<file path="config.mk">
export PLATFORM = ihp-sg13g2
export DESIGN_NAME = wb_csr_mem_bridge
export DESIGN_NICKNAME = d
export VERILOG_FILES = /design/src/rtl/wb_csr_mem_bridge.sv
export SDC_FILE = /design/constraint.sdc
export NUM_CORES = 1
export LEC_CHECK = 0
export ABC_CLOCK_PERIOD_IN_PS = 1800
export BUFFER_PORTS_ARGS = -buffer_cell sg13g2_buf_2
export CORE_MARGIN = 20
export CORE_UTILIZATION = 56
export CTS_BUF_LIST = sg13g2_buf_8
export DETAILED_ROUTE_END_ITERATION = 12
export PLACE_DENSITY = 0.89
export SLEW_MARGIN = 10
export SYNTH_ARGS = -nofsm -noshare
export SYNTH_HDL_FRONTEND = slang
export SYNTH_SLANG_ARGS = --single-unit
</file>
<file path="constraint.sdc">
create_clock -name wb_clk_i -period 1.8 [get_ports wb_clk_i]
set_input_delay 0.18 -clock wb_clk_i [delete_from_list [all_inputs] [get_ports wb_clk_i]]
set_output_delay 0.18 -clock wb_clk_i [all_outputs]
set_load 0.01 [all_outputs]
</file>
<file path="src/rtl/wb_csr_mem_bridge.sv">
// Wishbone classic slave: byte-maskable CSR bank plus a forwarded memory window with timeout.
// Optional IRQ status register enabled by defining WB_CSR_MEM_BRIDGE_IRQ_EN.
module wb_csr_mem_bridge #(
    parameter logic [31:0] ADDR_OFFSET = 32'h3000_0000,
    parameter logic [31:0] ADDR_SPAN   = 32'h0001_0000,
    parameter int unsigned NUM_CSR     = 4,
    parameter logic [31:0] MEM_OFFSET  = 32'h0000_0040,
    parameter int unsigned MEM_AW      = 10,
    parameter int unsigned TIMEOUT     = 255
) (
    input  logic                   wb_clk_i,
    input  logic                   wb_rst_i,
    input  logic                   wb_cyc_i,
    input  logic                   wb_stb_i,
    input  logic                   wb_we_i,
    input  logic [3:0]             wb_sel_i,
    input  logic [31:0]            wb_adr_i,
    input  logic [31:0]            wb_dat_i,
    output logic                   wb_ack_o,
    output logic                   wb_err_o,
    output logic [31:0]            wb_dat_o,
    output logic [32*NUM_CSR-1:0]  csr_o,
    output logic [NUM_CSR-1:0]     csr_wr_o,
    input  logic [NUM_CSR-1:0]     csr_clr_i,
    output logic                   mem_req_o,
    output logic                   mem_we_o,
    output logic [MEM_AW-1:0]      mem_addr_o,
    output logic [3:0]             mem_be_o,
    output logic [31:0]            mem_wdata_o,
    input  logic [31:0]            mem_rdata_i,
    input  logic                   mem_ack_i,
    output logic                   irq_o
);

    localparam int unsigned CNT_W   = (TIMEOUT > 1) ? $clog2(TIMEOUT) : 1;
    localparam int unsigned TO_LAST = (TIMEOUT > 0) ? TIMEOUT - 1 : 0;
    localparam logic [31:0] CSR_END = 32'(4 * NUM_CSR);
    localparam logic [32:0] MEM_END = {1'b0, MEM_OFFSET} + (33'd4 << MEM_AW);

    typedef enum logic [1:0] {S_IDLE, S_DECODE, S_MEM_WAIT, S_RESP} state_t;

    state_t state, state_nxt;

    logic [31:0]          adr_q, wdat_q;
    logic [3:0]           sel_q;
    logic                 we_q, abandon_q;
    logic [CNT_W-1:0]     cnt_q;

    logic [31:0]          adr_d, wdat_d;
    logic [3:0]           sel_d;
    logic                 we_d, abandon_d;
    logic [CNT_W-1:0]     cnt_d;
    logic                 ack_d, err_d, req_d, mwe_d;
    logic [31:0]          rdat_d, mwd_d;
    logic [MEM_AW-1:0]    maddr_d;
    logic [3:0]           mbe_d;
    logic [32*NUM_CSR-1:0] csr_d;
    logic [NUM_CSR-1:0]   csr_wr_d;

    logic [31:0] off, mem_off;
    logic        in_span, csr_hit, irq_hit, mem_hit, dec_err;
    logic        start, timeout_hit, abandon_now;

`ifdef WB_CSR_MEM_BRIDGE_IRQ_EN
    logic [1:0] irq_stat_q, irq_stat_d, stat_set, stat_clr;
`endif

    assign start       = wb_cyc_i & wb_stb_i & ~wb_ack_o & ~wb_err_o;
    assign timeout_hit = (TIMEOUT != 0) && (cnt_q == CNT_W'(TO_LAST));
    assign abandon_now = abandon_q | ~wb_cyc_i;

    // Address decode of the latched request
    always_comb begin
        off     = adr_q - ADDR_OFFSET;
        mem_off = off - MEM_OFFSET;
        in_span = (adr_q >= ADDR_OFFSET) && (off < ADDR_SPAN);
        csr_hit = in_span && (off < CSR_END);
`ifdef WB_CSR_MEM_BRIDGE_IRQ_EN
        irq_hit = in_span && (off == CSR_END);
`else
        irq_hit = 1'b0;
`endif
        mem_hit = in_span && (off >= MEM_OFFSET) && ({1'b0, off} < MEM_END);
        dec_err = (adr_q[1:0] != 2'b00) || !(csr_hit || irq_hit || mem_hit);
    end

    always_ff @(posedge wb_clk_i) begin
        if (!wb_rst_i) state <= S_IDLE;
        else           state <= state_nxt;
    end

    always_comb begin
        state_nxt = state;
        case (state)
            S_IDLE:     if (start) state_nxt = S_DECODE;
            S_DECODE:   state_nxt = (!dec_err && mem_hit) ? S_MEM_WAIT : S_RESP;
            S_MEM_WAIT: if (mem_ack_i || timeout_hit) state_nxt = abandon_now ? S_IDLE : S_RESP;
            default:    state_nxt = S_IDLE;
        endcase
    end

    // Next values of every registered output and datapath register
    always_comb begin
        adr_d     = adr_q;
        wdat_d    = wdat_q;
        sel_d     = sel_q;
        we_d      = we_q;
        abandon_d = abandon_q;
        cnt_d     = cnt_q;
        ack_d     = 1'b0;
        err_d     = 1'b0;
        rdat_d    = 32'h0;
        req_d     = mem_req_o;
        mwe_d     = mem_we_o;
        maddr_d   = mem_addr_o;
        mbe_d     = mem_be_o;
        mwd_d     = mem_wdata_o;
        csr_wr_d  = '0;
        csr_d     = csr_o;
`ifdef WB_CSR_MEM_BRIDGE_IRQ_EN
        stat_set  = 2'b00;
        stat_clr  = 2'b00;
`endif
        for (int k = 0; k < int'(NUM_CSR); k++) begin
            if (csr_clr_i[k]) csr_d[32*k +: 32] = 32'h0;
        end

        case (state)
            S_IDLE: begin
                if (start) begin
                    adr_d     = wb_adr_i;
                    wdat_d    = wb_dat_i;
                    sel_d     = wb_sel_i;
                    we_d      = wb_we_i;
                    abandon_d = 1'b0;
                end
            end
            S_DECODE: begin
                if (dec_err) begin
                    err_d = 1'b1;
`ifdef WB_CSR_MEM_BRIDGE_IRQ_EN
                    stat_set[1] = 1'b1;
`endif
                end else if (csr_hit) begin
                    ack_d = 1'b1;
                    for (int k = 0; k < int'(NUM_CSR); k++) begin
                        if (off[31:2] == 30'(k)) begin
                            if (we_q) begin
                                // Bus lanes override a same-edge clear
                                for (int b = 0; b < 4; b++) begin
                                    if (sel_q[b]) csr_d[32*k + 8*b +: 8] = wdat_q[8*b +: 8];
                                end
                                csr_wr_d[k] = |sel_q;
                            end else begin
                                rdat_d = csr_o[32*k +: 32];
                            end
                        end
                    end
`ifdef WB_CSR_MEM_BRIDGE_IRQ_EN
                end else if (irq_hit) begin
                    ack_d = 1'b1;
                    if (we_q) begin
                        if (sel_q[0]) stat_clr = wdat_q[1:0];
                    end else begin
                        rdat_d = {30'h0, irq_stat_q};
                    end
`endif
                end else begin
                    req_d   = 1'b1;
                    mwe_d   = we_q;
                    maddr_d = MEM_AW'(mem_off >> 2);
                    mbe_d   = sel_q;
                    mwd_d   = wdat_q;
                    cnt_d   = '0;
                end
            end
            S_MEM_WAIT: begin
                abandon_d = abandon_now;
                if (mem_ack_i) begin
                    req_d = 1'b0;
                    if (!abandon_now) begin
                        ack_d = 1'b1;
                        if (!we_q) rdat_d = mem_rdata_i;
                    end
                end else if (timeout_hit) begin
                    req_d = 1'b0;
`ifdef WB_CSR_MEM_BRIDGE_IRQ_EN
                    stat_set[0] = 1'b1;
`endif
                    if (!abandon_now) err_d = 1'b1;
                end else begin
                    cnt_d = cnt_q + CNT_W'(1);
                end
            end
            default: ;
        endcase
`ifdef WB_CSR_MEM_BRIDGE_IRQ_EN
        irq_stat_d = (irq_stat_q & ~stat_clr) | stat_set;
`endif
    end

    always_ff @(posedge wb_clk_i) begin
        if (!wb_rst_i) begin
            adr_q       <= 32'h0;
            wdat_q      <= 32'h0;
            sel_q       <= 4'h0;
            we_q        <= 1'b0;
            abandon_q   <= 1'b0;
            cnt_q       <= '0;
            wb_ack_o    <= 1'b0;
            wb_err_o    <= 1'b0;
            wb_dat_o    <= 32'h0;
            csr_o       <= '0;
            csr_wr_o    <= '0;
            mem_req_o   <= 1'b0;
            mem_we_o    <= 1'b0;
            mem_addr_o  <= '0;
            mem_be_o    <= 4'h0;
            mem_wdata_o <= 32'h0;
        end else begin
            adr_q       <= adr_d;
            wdat_q      <= wdat_d;
            sel_q       <= sel_d;
            we_q        <= we_d;
            abandon_q   <= abandon_d;
            cnt_q       <= cnt_d;
            wb_ack_o    <= ack_d;
            wb_err_o    <= err_d;
            wb_dat_o    <= rdat_d;
            csr_o       <= csr_d;
            csr_wr_o    <= csr_wr_d;
            mem_req_o   <= req_d;
            mem_we_o    <= mwe_d;
            mem_addr_o  <= maddr_d;
            mem_be_o    <= mbe_d;
            mem_wdata_o <= mwd_d;
        end
    end

`ifdef WB_CSR_MEM_BRIDGE_IRQ_EN
    always_ff @(posedge wb_clk_i) begin
        if (!wb_rst_i) begin
            irq_stat_q <= 2'b00;
            irq_o      <= 1'b0;
        end else begin
            irq_stat_q <= irq_stat_d;
            irq_o      <= |irq_stat_d;
        end
    end
`else
    assign irq_o = 1'b0;
`endif

endmodule

</file>
==> reports/qor.txt, run 1 <==
status -> complete, no violations
Clock Sinks -> 294
Final Core Density -> 0.7196
wire per inst -> 28.63 um
Power Dens Cells -> 410.0 mW/mm^2
n_taps -> 0
first-pass GRT wire length -> 92640 um
max-cap violations -> 0
Setup-failing EPs final -> 0
Final ANT Viol Nets -> 0
area grow syn2layout -> 25.61%
post-DP HPWL -> 49860 um
Peak Freq -> 584.6 MHz
Worst Path Required -> 1.97 ns
Pins Over Slew Limit -> 0
Post-CTS Hold Buffers -> 0
vias per inst -> 5.633
GRT overflow -> 0
Leak -> 997.1 nW
drt total wl -> 62420 um
number of DRC markers in iteration 0 -> 887
Initial Util -> 0.5729
Worst Path Buf+Inv -> 3
cell mode on critical path -> nor4_2
Synth area leader -> dfrbpq_1
critical path cell sequence -> nor4_2, nand3_1, nor4_2, buf_8, buf_1, and4_1, buf_4, mux2_1
critical path capture point type -> register
Tmin final -> 1.711 ns
row cnt -> 56
Slowest cell on crit path -> dfrbpq_1
IO Count -> 325
Net count, final -> 2287
Most used DFF post-synth -> dfrbpq_1
Least-Margin Pin Slew -> 0.4270 ns
post-synth top area share -> 0.5511
Synth Cell Area -> 0.02613 mm^2
clk root buf -> buf_8
largest net degree at the start of global routing -> 9
VDD IR-drop max -> 0.007341 V
GPL Wtd Cong -> 0.5801
Core Area -> 0.04562 mm^2
#FFs+latches synth -> 294
Cells after Synth -> 1462
area of the die -> 0.06555 mm^2
Die X -> 256.0 um
critical path type -> register to register
Worst Skew -> 0.01307 ns
Crit Path Max Fanout -> 8
vias in the first global route -> 12276
DRC viols -> 0
fillers -> 1972
startpoint types -> register
Synth area leaders -> dfrbpq_1 (55%), mux2_1 (8.9%), nand2_1 (5.5%)
initial antenna violation count -> 0
clk slew on worst S/H paths -> 0.03 ns
Tightest Hold Check Type -> input port to register
Mean Syn Cell Area -> 17.88 um^2
Ys Warns -> 1
most frequent cells in the layout -> buf_2 (345), dfrbpq_1 (294), tiehi (294)
post-synthesis sequential area ratio -> 0.5511
Vias -> 12280
First-pass DRT Iterations -> 5
Ant. Diodes -> 0
Clock Tree Buf Depth -> 3
slowest stage delay, CP -> 0.23 ns
CTS H-Tree Depth -> 3
Arr. time, crit path -> 1.88 ns
Crit path max-delay family -> simple AND/OR/NAND/NOR gates
max-fanout violation count -> 0
Hold WS -> 0.04672 ns
All-Layer GR Usage -> 0.1223
latest clock arrival within the worst-skew pair -> 0.29 ns
library cells used by synthesis -> 31
port bufs -> 323
final count of hold timing violations -> 0
share of layout cells above drive strength 1 -> 0.1885
CTS tree -> built
final period utilization -> 0.9503
max_slew headroom -> 0.8297
most common cell after layout, fill and taps aside -> buf_2
Final Power -> 13.46 mW
CTS buffer count -> 46
die height -> 256.0 um
==> flip-flops by register name, indices dropped and copies added, names as in the netlist, 8 cells and up <==
register and count:
mem_wdata_o 32, mem_addr_o 10, adr_q 32, wdat_q 32, wb_dat_o 32, cnt_q 8
csr_o 128
==> logic make-up after synthesis <==
group                  count (synthesis)  synth area share
AO/OA/AOI/OAI                        171           0.06075
XOR/XNOR                               1         0.0005554
buffers and inverters                298           0.07477
flip-flops                           294            0.5511
multiplexers                         160            0.1355
other                                  2         0.0005554
AND/OR/NAND/NOR                      536            0.1768
==> per-layer routing <==
| layer | part of all wire | vias up | routed length (um) | GRT usage |
|---|---|---|---|---|
| Metal2 | 0.51 | 5599 | 32070 | 0.3101 |
| Metal5 | 0.0014 | - | 85 | 0 |
| Metal3 | 0.44 | 409 | 27480 | 0.1898 |
| Metal4 | 0.044 | 8 | 2775 | 0.002331 |
| Metal1 | - | 6264 | - | - |
==> synth_stat cells (5+ instances only) <==
library cell / count
a21oi_1: 124
a221oi_1: 6
and2_1: 36
and4_1: 6
buf_1: 101
buf_2: 11
buf_4: 10
dfrbpq_1: 294
inv_1: 175
mux2_1: 128
mux4_1: 32
nand2_1: 197
nand2b_1: 71
nand3_1: 7
nand4_1: 22
nor2_1: 23
nor2b_1: 5
nor3_1: 142
nor4_1: 8
o21ai_1: 40
or2_1: 7
==> final timing paths <==
path,from,endpoint,slack (ns),depth (start not counted)
hold reg to reg,mem_wdata_o[10],mem_wdata_o[10],0.30,2
hold / removal,mem_rdata_i[7],wb_dat_o[7],0.05,3
setup / recovery,adr_q[6],csr_o[116],0.09,8
setup reg to reg,adr_q[6],csr_o[116],0.09,8
==> report_power, final <==
part / switching, mW / internal [mW] / total (mW)
Clock: 1.63 / 2.01 / 3.64
Sequential: 0.0639 / 8.97 / 9.04
Combinational: 0.438 / 0.342 / 0.781
==> timing repair <==
item / CTS / global route
gates resized for setup: 0 / 6
setup buffers: 0 / 5
setup endpoints to repair: 0 / 167
==> final cells by class <==
type,instances,area [um^2],share of cell area
multi-input cells,868,9805,0.2987
clock inverters,2,10.89,0.0003316
repair buffers,497,4360,0.1328
clock buffers,49,1156,0.03521
inverters,175,952.6,0.02902
tie cells,295,2141,0.06522
flip-flops and latches,294,14400,0.4387
==> stage by stage <==
| step | worst slack, ns | TNS [ns] | cells | area [um^2] |
|---|---|---|---|---|
| 6_report | 0.08939 | 0 | 2180 | 32830 |
| 3_5_place_dp | 0.05584 | 0 | 2124 | 31580 |
| 3_3_place_gp | 0.08346 | 0 | 2124 | 31580 |
| 4_1_cts | 0.04912 | 0 | 2175 | 32740 |
| 2_1_floorplan | 0.3198 | 0 | 1755 | 28260 |
| 5_1_grt | -0.008198 | -0.07021 | 2180 | 32830 |
==> worst register-to-register path: stages (launching register included) <==
cell      delay, ns
dfrbpq_1       0.23
nor4_2         0.23
nand3_1        0.21
nor4_2         0.19
buf_8          0.13
buf_1          0.12
and4_1         0.17
buf_4          0.14
mux2_1         0.18
(Power assumes the default switching activity.)
==> run 2, diff against run 1 <==
--- a/config.mk
+++ b/config.mk
@@ -7,10 +7,11 @@
 export LEC_CHECK = 0
 export ABC_CLOCK_PERIOD_IN_PS = 1800
 export BUFFER_PORTS_ARGS = -buffer_cell sg13g2_buf_2
-export CORE_MARGIN = 20
+export CORE_MARGIN = 22
 export CORE_UTILIZATION = 56
 export CTS_BUF_LIST = sg13g2_buf_8
 export DETAILED_ROUTE_END_ITERATION = 12
+export MAX_ROUTING_LAYER = Metal4
 export PLACE_DENSITY = 0.89
 export SLEW_MARGIN = 10
 export SYNTH_ARGS = -nofsm -noshare
==> reports/qor.txt, run 2 (synthesis gave the netlist of run 1 again) <==
status -> complete, no violations (unchanged)
Post-CTS Hold Buffers -> 0 (unchanged)
Hold WS -> 0.04881 ns (was 0.04672 ns)
Arr. time, crit path -> 1.87 ns (was 1.88 ns)
Final Non-Filler Cells -> 2180 (unchanged)
Die X -> 260.0 um (was 256.0 um)
DRC viols -> 0 (unchanged)
GPL Wtd Cong -> 0.7606 (was 0.5801)
worst hold start -> mem_rdata_i[4] (was mem_rdata_i[7])
Tightest Hold Check Type -> input port to register (unchanged)
Clock Sinks -> 294 (unchanged)
cell mode on critical path -> nor4_2 (unchanged)
worst r2r dst -> csr_o[114] (was csr_o[116])
share of layout cells above drive strength 1 -> 0.1931 (was 0.1885)
n_taps -> 0 (unchanged)
number of DRC markers in iteration 0 -> 753 (was 887)
row cnt -> 56 (unchanged)
max-cap violations -> 0 (unchanged)
max_slew headroom -> 0.8381 (was 0.8297)
final count of hold timing violations -> 0 (unchanged)
most frequent cells in the layout -> buf_2 (352), dfrbpq_1 (294), tiehi (294) (was buf_2 (345), dfrbpq_1 (294), tiehi (294))
port bufs -> 323 (unchanged)
largest net degree at the start of global routing -> 9 (unchanged)
first-pass GRT wire length -> 96620 um (was 92640 um)
area grow syn2layout -> 25.82% (was 25.61%)
Hold EP -> wb_dat_o[4] (was wb_dat_o[7])
Crit. Startpoint -> adr_q[7] (was adr_q[6])
Peak Freq -> 588.8 MHz (was 584.6 MHz)
Clk pwr share -> 0.271 (about the same)
GRT overflow -> 0 (unchanged)
max-fanout violation count -> 0 (unchanged)
die height -> 260.0 um (was 256.0 um)
initial antenna violation count -> 0 (unchanged)
Setup-failing EPs final -> 0 (unchanged)
Least-Margin Pin Slew -> 0.4059 ns (was 0.4270 ns)
Worst Skew -> 0.008807 ns (was 0.01307 ns)
Clock Tree Buf Depth -> 3 (unchanged)
max reg flops -> 128 (unchanged)
latest clock arrival within the worst-skew pair -> 0.29 ns (about the same)
Metal4 wire len -> 3359 um (was 2775 um)
Worst Path Required -> 1.97 ns (about the same)
final period utilization -> 0.9436 (was 0.9503)
Power Dens Cells -> 409.9 mW/mm^2 (was 410.0 mW/mm^2)
vias in the first global route -> 12634 (was 12276)
Pint -> 11.33 mW (was 11.32 mW)
Tmin final -> 1.698 ns (was 1.711 ns)
RSZ-0062 raised after global routing -> no
flop-to-flop setup slack -> 0.10 ns (was 0.09 ns)
most common cell after layout, fill and taps aside -> buf_2 (unchanged)
critical path type -> register to register (unchanged)
Sw Ratio -> 0.1595 (was 0.1586)
startpoint types -> register (unchanged)
Metal2 Wirelength -> 32660 um (was 32070 um)
Gate power share -> 0.059 (was 0.058)
CTS buffer count -> 46 (unchanged)
top sig layer -> Metal4 (was Metal5)
CTS H-Tree Depth -> 3 (unchanged)
All-Layer GR Usage -> 0.1699 (was 0.1223)
Vias -> 12392 (was 12280)
P_sw -> 2.151 mW (was 2.134 mW)
Slowest cell on crit path -> dfrbpq_1 (unchanged)
Cells after DPL -> 2129 (was 2124)
drt total wl -> 64380 um (was 62420 um)
area of the die -> 0.06762 mm^2 (was 0.06555 mm^2)
CTS tree -> built (unchanged)
number of cells on the worst reg-to-reg path -> 8 (unchanged)
Leak -> 1006 nW (was 997.1 nW)
IO Count -> 325 (unchanged)
post-DP HPWL -> 51840 um (was 49860 um)
Pins Over Slew Limit -> 0 (unchanged)
worst r2r src -> adr_q[7] (was adr_q[6])
Core Area -> 0.04562 mm^2 (unchanged)
critical path cell sequence -> nor4_2, nand3_1, nor4_2, buf_8, buf_1, and4_1, buf_4, mux2_1 (unchanged)
clk root buf -> buf_8 (unchanged)
slowest stage delay, CP -> 0.22 ns (was 0.23 ns)
Ant. Diodes -> 0 (unchanged)
Net count, final -> 2288 (was 2287)
wire per inst -> 29.53 um (was 28.63 um)
sequential share of power -> 0.670 (was 0.671)
Final ANT Viol Nets -> 0 (unchanged)
Hold Path Depth -> 3 (unchanged)
Initial Util -> 0.5729 (unchanged)
TNS Setup -> 0 ns (unchanged)
critical path capture point type -> register (unchanged)
clk slew on worst S/H paths -> 0.03 ns (about the same)
Crit Path Max Fanout -> 8 (unchanged)
WL Metal3 -> 28370 um (was 27480 um)
First-pass DRT Iterations -> 5 (unchanged)
most flop-heavy register -> csr_o (unchanged)
VDD IR-drop max -> 0.007598 V (was 0.007341 V)
vias per inst -> 5.684 (was 5.633)
==> run 2: cell count changes in the layout (fill, tap and decap cells not counted), sizes merged <==
cell,delta
buf,+1
inv,-1
==> run 2: worst max path at each step <==
stage	endpoint
3_3_place_gp	csr_o[108]
6_report	csr_o[114]
5_1_grt	wb_dat_o[23]
4_1_cts	csr_o[108]
3_5_place_dp	csr_o[105]
2_1_floorplan	csr_o[124]
==> run 2: worst max-delay path: cells and delay by family (launching register included) <==
| kind | cells | cell delay, ns |
|---|---|---|
| buffers and inverters | 3 | 0.41 |
| multiplexers | 1 | 0.18 |
| flip-flops | 1 | 0.22 |
| AND/OR/NAND/NOR | 4 | 0.76 |
==> run 2: layout make-up <==
class | count | area [um^2]
clock inverters | 1 | 7.258
tie cells | 295 | 2141
multi-input cells | 868 | 9778
clock buffers | 49 | 1156
inverters | 175 | 952.6
repair buffers | 498 | 4445
fillers | 1943 | 12740
flip-flops and latches | 294 | 14400
==> run 2: stage by stage <==
stage	setup slack, ns	cell area [um^2]	util	total power, mW
final	0.1016	32880	0.7208	13.48
after floorplan	0.3198	28260	-	9.610
after global placement	0.05097	31680	0.6944	9.856
after global routing	0.002282	32880	0.7208	13.78
after CTS	0.003110	32860	0.7202	13.44
after detailed placement	0.01154	31690	0.6947	9.886
==> run 2: what timing repair did <==
item,CTS,global route
resized for setup,0,5
endpoints found under the setup margin,0,143
setup buffers,0,1
==> run 2: metal layers <==
metal	track usage	vias to the layer above
Metal5	-	-
Metal2	0.3089	5685
Metal1	-	6247
Metal4	0.005294	0
Metal3	0.1899	460
==> run 2: power by group through the flow <==
stage | combinational [mW] | clock (mW) | sequential [mW]
floorplan | 0.519 | 0 | 9.09
global placement | 0.739 | 0 | 9.12
detailed placement | 0.763 | 0 | 9.12
CTS | 0.769 | 3.64 | 9.03
global route | 0.864 | 3.88 | 9.04
finish | 0.795 | 3.65 | 9.03
==> run 3, diff against run 2 <==
--- a/config.mk
+++ b/config.mk
@@ -7,6 +7,7 @@
 export LEC_CHECK = 0
 export ABC_CLOCK_PERIOD_IN_PS = 1800
 export BUFFER_PORTS_ARGS = -buffer_cell sg13g2_buf_2
+export CORE_ASPECT_RATIO = 1.1
 export CORE_MARGIN = 22
 export CORE_UTILIZATION = 56
 export CTS_BUF_LIST = sg13g2_buf_8
==> reports/qor.txt, run 3 (synthesis gave the netlist of run 1 again) <==
status -> complete, no violations (unchanged)
initial antenna violation count -> 0 (unchanged)
Power Dens Cells -> 410.3 mW/mm^2 (was 409.9 mW/mm^2)
Pint -> 11.32 mW (was 11.33 mW)
area of the die -> 0.06764 mm^2 (was 0.06762 mm^2)
max-cap violations -> 0 (unchanged)
RSZ-0062 raised after global routing -> no (unchanged)
Hold WS -> 0.05593 ns (was 0.04881 ns)
Leak -> 1009 nW (was 1006 nW)
drt total wl -> 61980 um (was 64380 um)
vias per inst -> 5.590 (was 5.684)
worst r2r dst -> csr_o[108] (was csr_o[114])
final count of hold timing violations -> 0 (unchanged)
flop-to-flop setup slack -> 0.12 ns (was 0.10 ns)
Sw Ratio -> 0.1568 (was 0.1595)
first-pass GRT wire length -> 92340 um (was 96620 um)
startpoint types -> register (unchanged)
worst r2r src -> adr_q[7] (unchanged)
Least-Margin Pin Slew -> 0.3402 ns (was 0.4059 ns)
most frequent cells in the layout -> buf_2 (351), dfrbpq_1 (294), tiehi (294) (was buf_2 (352), dfrbpq_1 (294), tiehi (294))
most flop-heavy register -> csr_o (unchanged)
P_sw -> 2.106 mW (was 2.151 mW)
CTS buffer count -> 46 (unchanged)
sequential share of power -> 0.673 (was 0.670)
critical path type -> register to register (unchanged)
Final Non-Filler Cells -> 2173 (was 2180)
Clock Sinks -> 294 (unchanged)
TNS Setup -> 0 ns (unchanged)
n_taps -> 0 (unchanged)
First-pass DRT Iterations -> 5 (unchanged)
Final Core Density -> 0.7142 (was 0.7208)
Ant. Diodes -> 0 (unchanged)
Crit Path Max Fanout -> 8 (unchanged)
die height -> 270.6 um (was 260.0 um)
GPL Wtd Cong -> 0.7550 (was 0.7606)
Post-CTS Hold Buffers -> 0 (unchanged)
Net count, final -> 2281 (was 2288)
CTS H-Tree Depth -> 3 (unchanged)
wire per inst -> 28.52 um (was 29.53 um)
Tightest Hold Check Type -> input port to register (unchanged)
Worst Path Required -> 1.96 ns (was 1.97 ns)
largest net degree at the start of global routing -> 9 (unchanged)
Worst Skew -> 0.009795 ns (was 0.008807 ns)
clk root buf -> buf_8 (unchanged)
Tmin final -> 1.679 ns (was 1.698 ns)
DRC viols -> 0 (unchanged)
All-Layer GR Usage -> 0.1638 (was 0.1699)
dpl cell area -> 0.03152 mm^2 (was 0.03169 mm^2)
GRT overflow -> 0 (unchanged)
vias in the first global route -> 12439 (was 12634)
number of cells on the worst reg-to-reg path -> 7 (was 8)
IO Count -> 325 (unchanged)
CTS tree -> built (unchanged)
Initial Util -> 0.5704 (was 0.5729)
Pins Over Slew Limit -> 0 (unchanged)
max reg flops -> 128 (unchanged)
Cells after DPL -> 2120 (was 2129)
Arr. time, crit path -> 1.84 ns (was 1.87 ns)
most common cell after layout, fill and taps aside -> buf_2 (unchanged)
fin area -> 0.03272 mm^2 (was 0.03288 mm^2)
final period utilization -> 0.9325 (was 0.9436)
Crit. Startpoint -> adr_q[7] (unchanged)
Vias -> 12147 (was 12392)
area grow syn2layout -> 25.22% (was 25.82%)
post-DP HPWL -> 50540 um (was 51840 um)
max-fanout violation count -> 0 (unchanged)
number of DRC markers in iteration 0 -> 656 (was 753)
max_slew headroom -> 0.8643 (was 0.8381)
Core Area -> 0.04582 mm^2 (was 0.04562 mm^2)
port bufs -> 323 (unchanged)
clk slew on worst S/H paths -> 0.03 ns (about the same)
Peak Freq -> 595.8 MHz (was 588.8 MHz)
Clk pwr share -> 0.269 (was 0.271)
Die X -> 250.0 um (was 260.0 um)
VDD IR-drop max -> 0.008426 V (was 0.007598 V)
Gate power share -> 0.058 (was 0.059)
Worst setup endpoint -> csr_o[108] (was csr_o[114])
latest clock arrival within the worst-skew pair -> 0.28 ns (was 0.29 ns)
Final ANT Viol Nets -> 0 (unchanged)
row cnt -> 59 (was 56)
share of layout cells above drive strength 1 -> 0.1905 (was 0.1931)
Clock Tree Buf Depth -> 3 (unchanged)
critical path capture point type -> register (unchanged)
Setup-failing EPs final -> 0 (unchanged)
[run 3: changes by cell type in the layout (fill, tap and decap cells not counted), sizes merged]
| cell | before | now |
|---|---|---|
| buf | 547 | 540 |
[run 3: worst min-delay path by stage]
stage,startpoint,to,slack [ns],cells past startpoint
CTS,mem_rdata_i[6],wb_dat_o[6],0.03,3
floorplan,mem_rdata_i[0],wb_dat_o[0],0.28,2
global placement,mem_wdata_o[21],mem_wdata_o[21],0.28,2
finish,mem_rdata_i[25],wb_dat_o[25],0.06,3
global route,mem_rdata_i[8],wb_dat_o[8],0.02,3
detailed placement,mem_wdata_o[24],mem_wdata_o[24],0.28,2
[run 3: power groups by stage]
stage                     logic, mW  registers [mW]  clock network, mW
final                         0.785            9.03               3.61
after global routing          0.855            9.04               3.85
after CTS                     0.756            9.03               3.63
after detailed placement      0.751            9.12                  0
after global placement        0.731            9.12                  0
after floorplan               0.519            9.09                  0
[run 3: timing repair]
item	in CTS	in global routing
resized for setup	2	1
setup endpoints to repair	72	24
setup buffers	2	1
pin swaps	1	1
cloned	0	0
[run 3: critical path: stages, from the launching register on]
cell      delay, ns
dfrbpq_1       0.22
nor4_2         0.19
nand3_1        0.20
nor4_2         0.15
buf_2          0.14
buf_2          0.14
and4_1         0.31
mux2_1         0.21
[run 3: layout make-up]
class                   count  area [um^2]
flip-flops and latches    294        14400
fillers                  2021        13090
multi-input cells         868         9780
repair buffers            491         4286
tie cells                 295         2141
clock buffers              49         1156
inverters                 175        952.6
clock inverters             1        7.258
[run 3: routing by layer]
layer	GRT usage	wire length (um)	vias to the layer above
Metal1	-	-	6233
Metal2	0.2960	31740	5522
Metal3	0.1835	27460	392
Metal4	0.006537	2787	0
Metal5	-	0	-
[run 3: through the flow]
step	power [mW]	setup WS (ns)
after detailed placement	9.875	-0.06942
after global placement	9.849	-0.02411
after CTS	13.42	0.07909
after global routing	13.74	0.01112
final	13.43	0.1214
after floorplan	9.610	0.3198
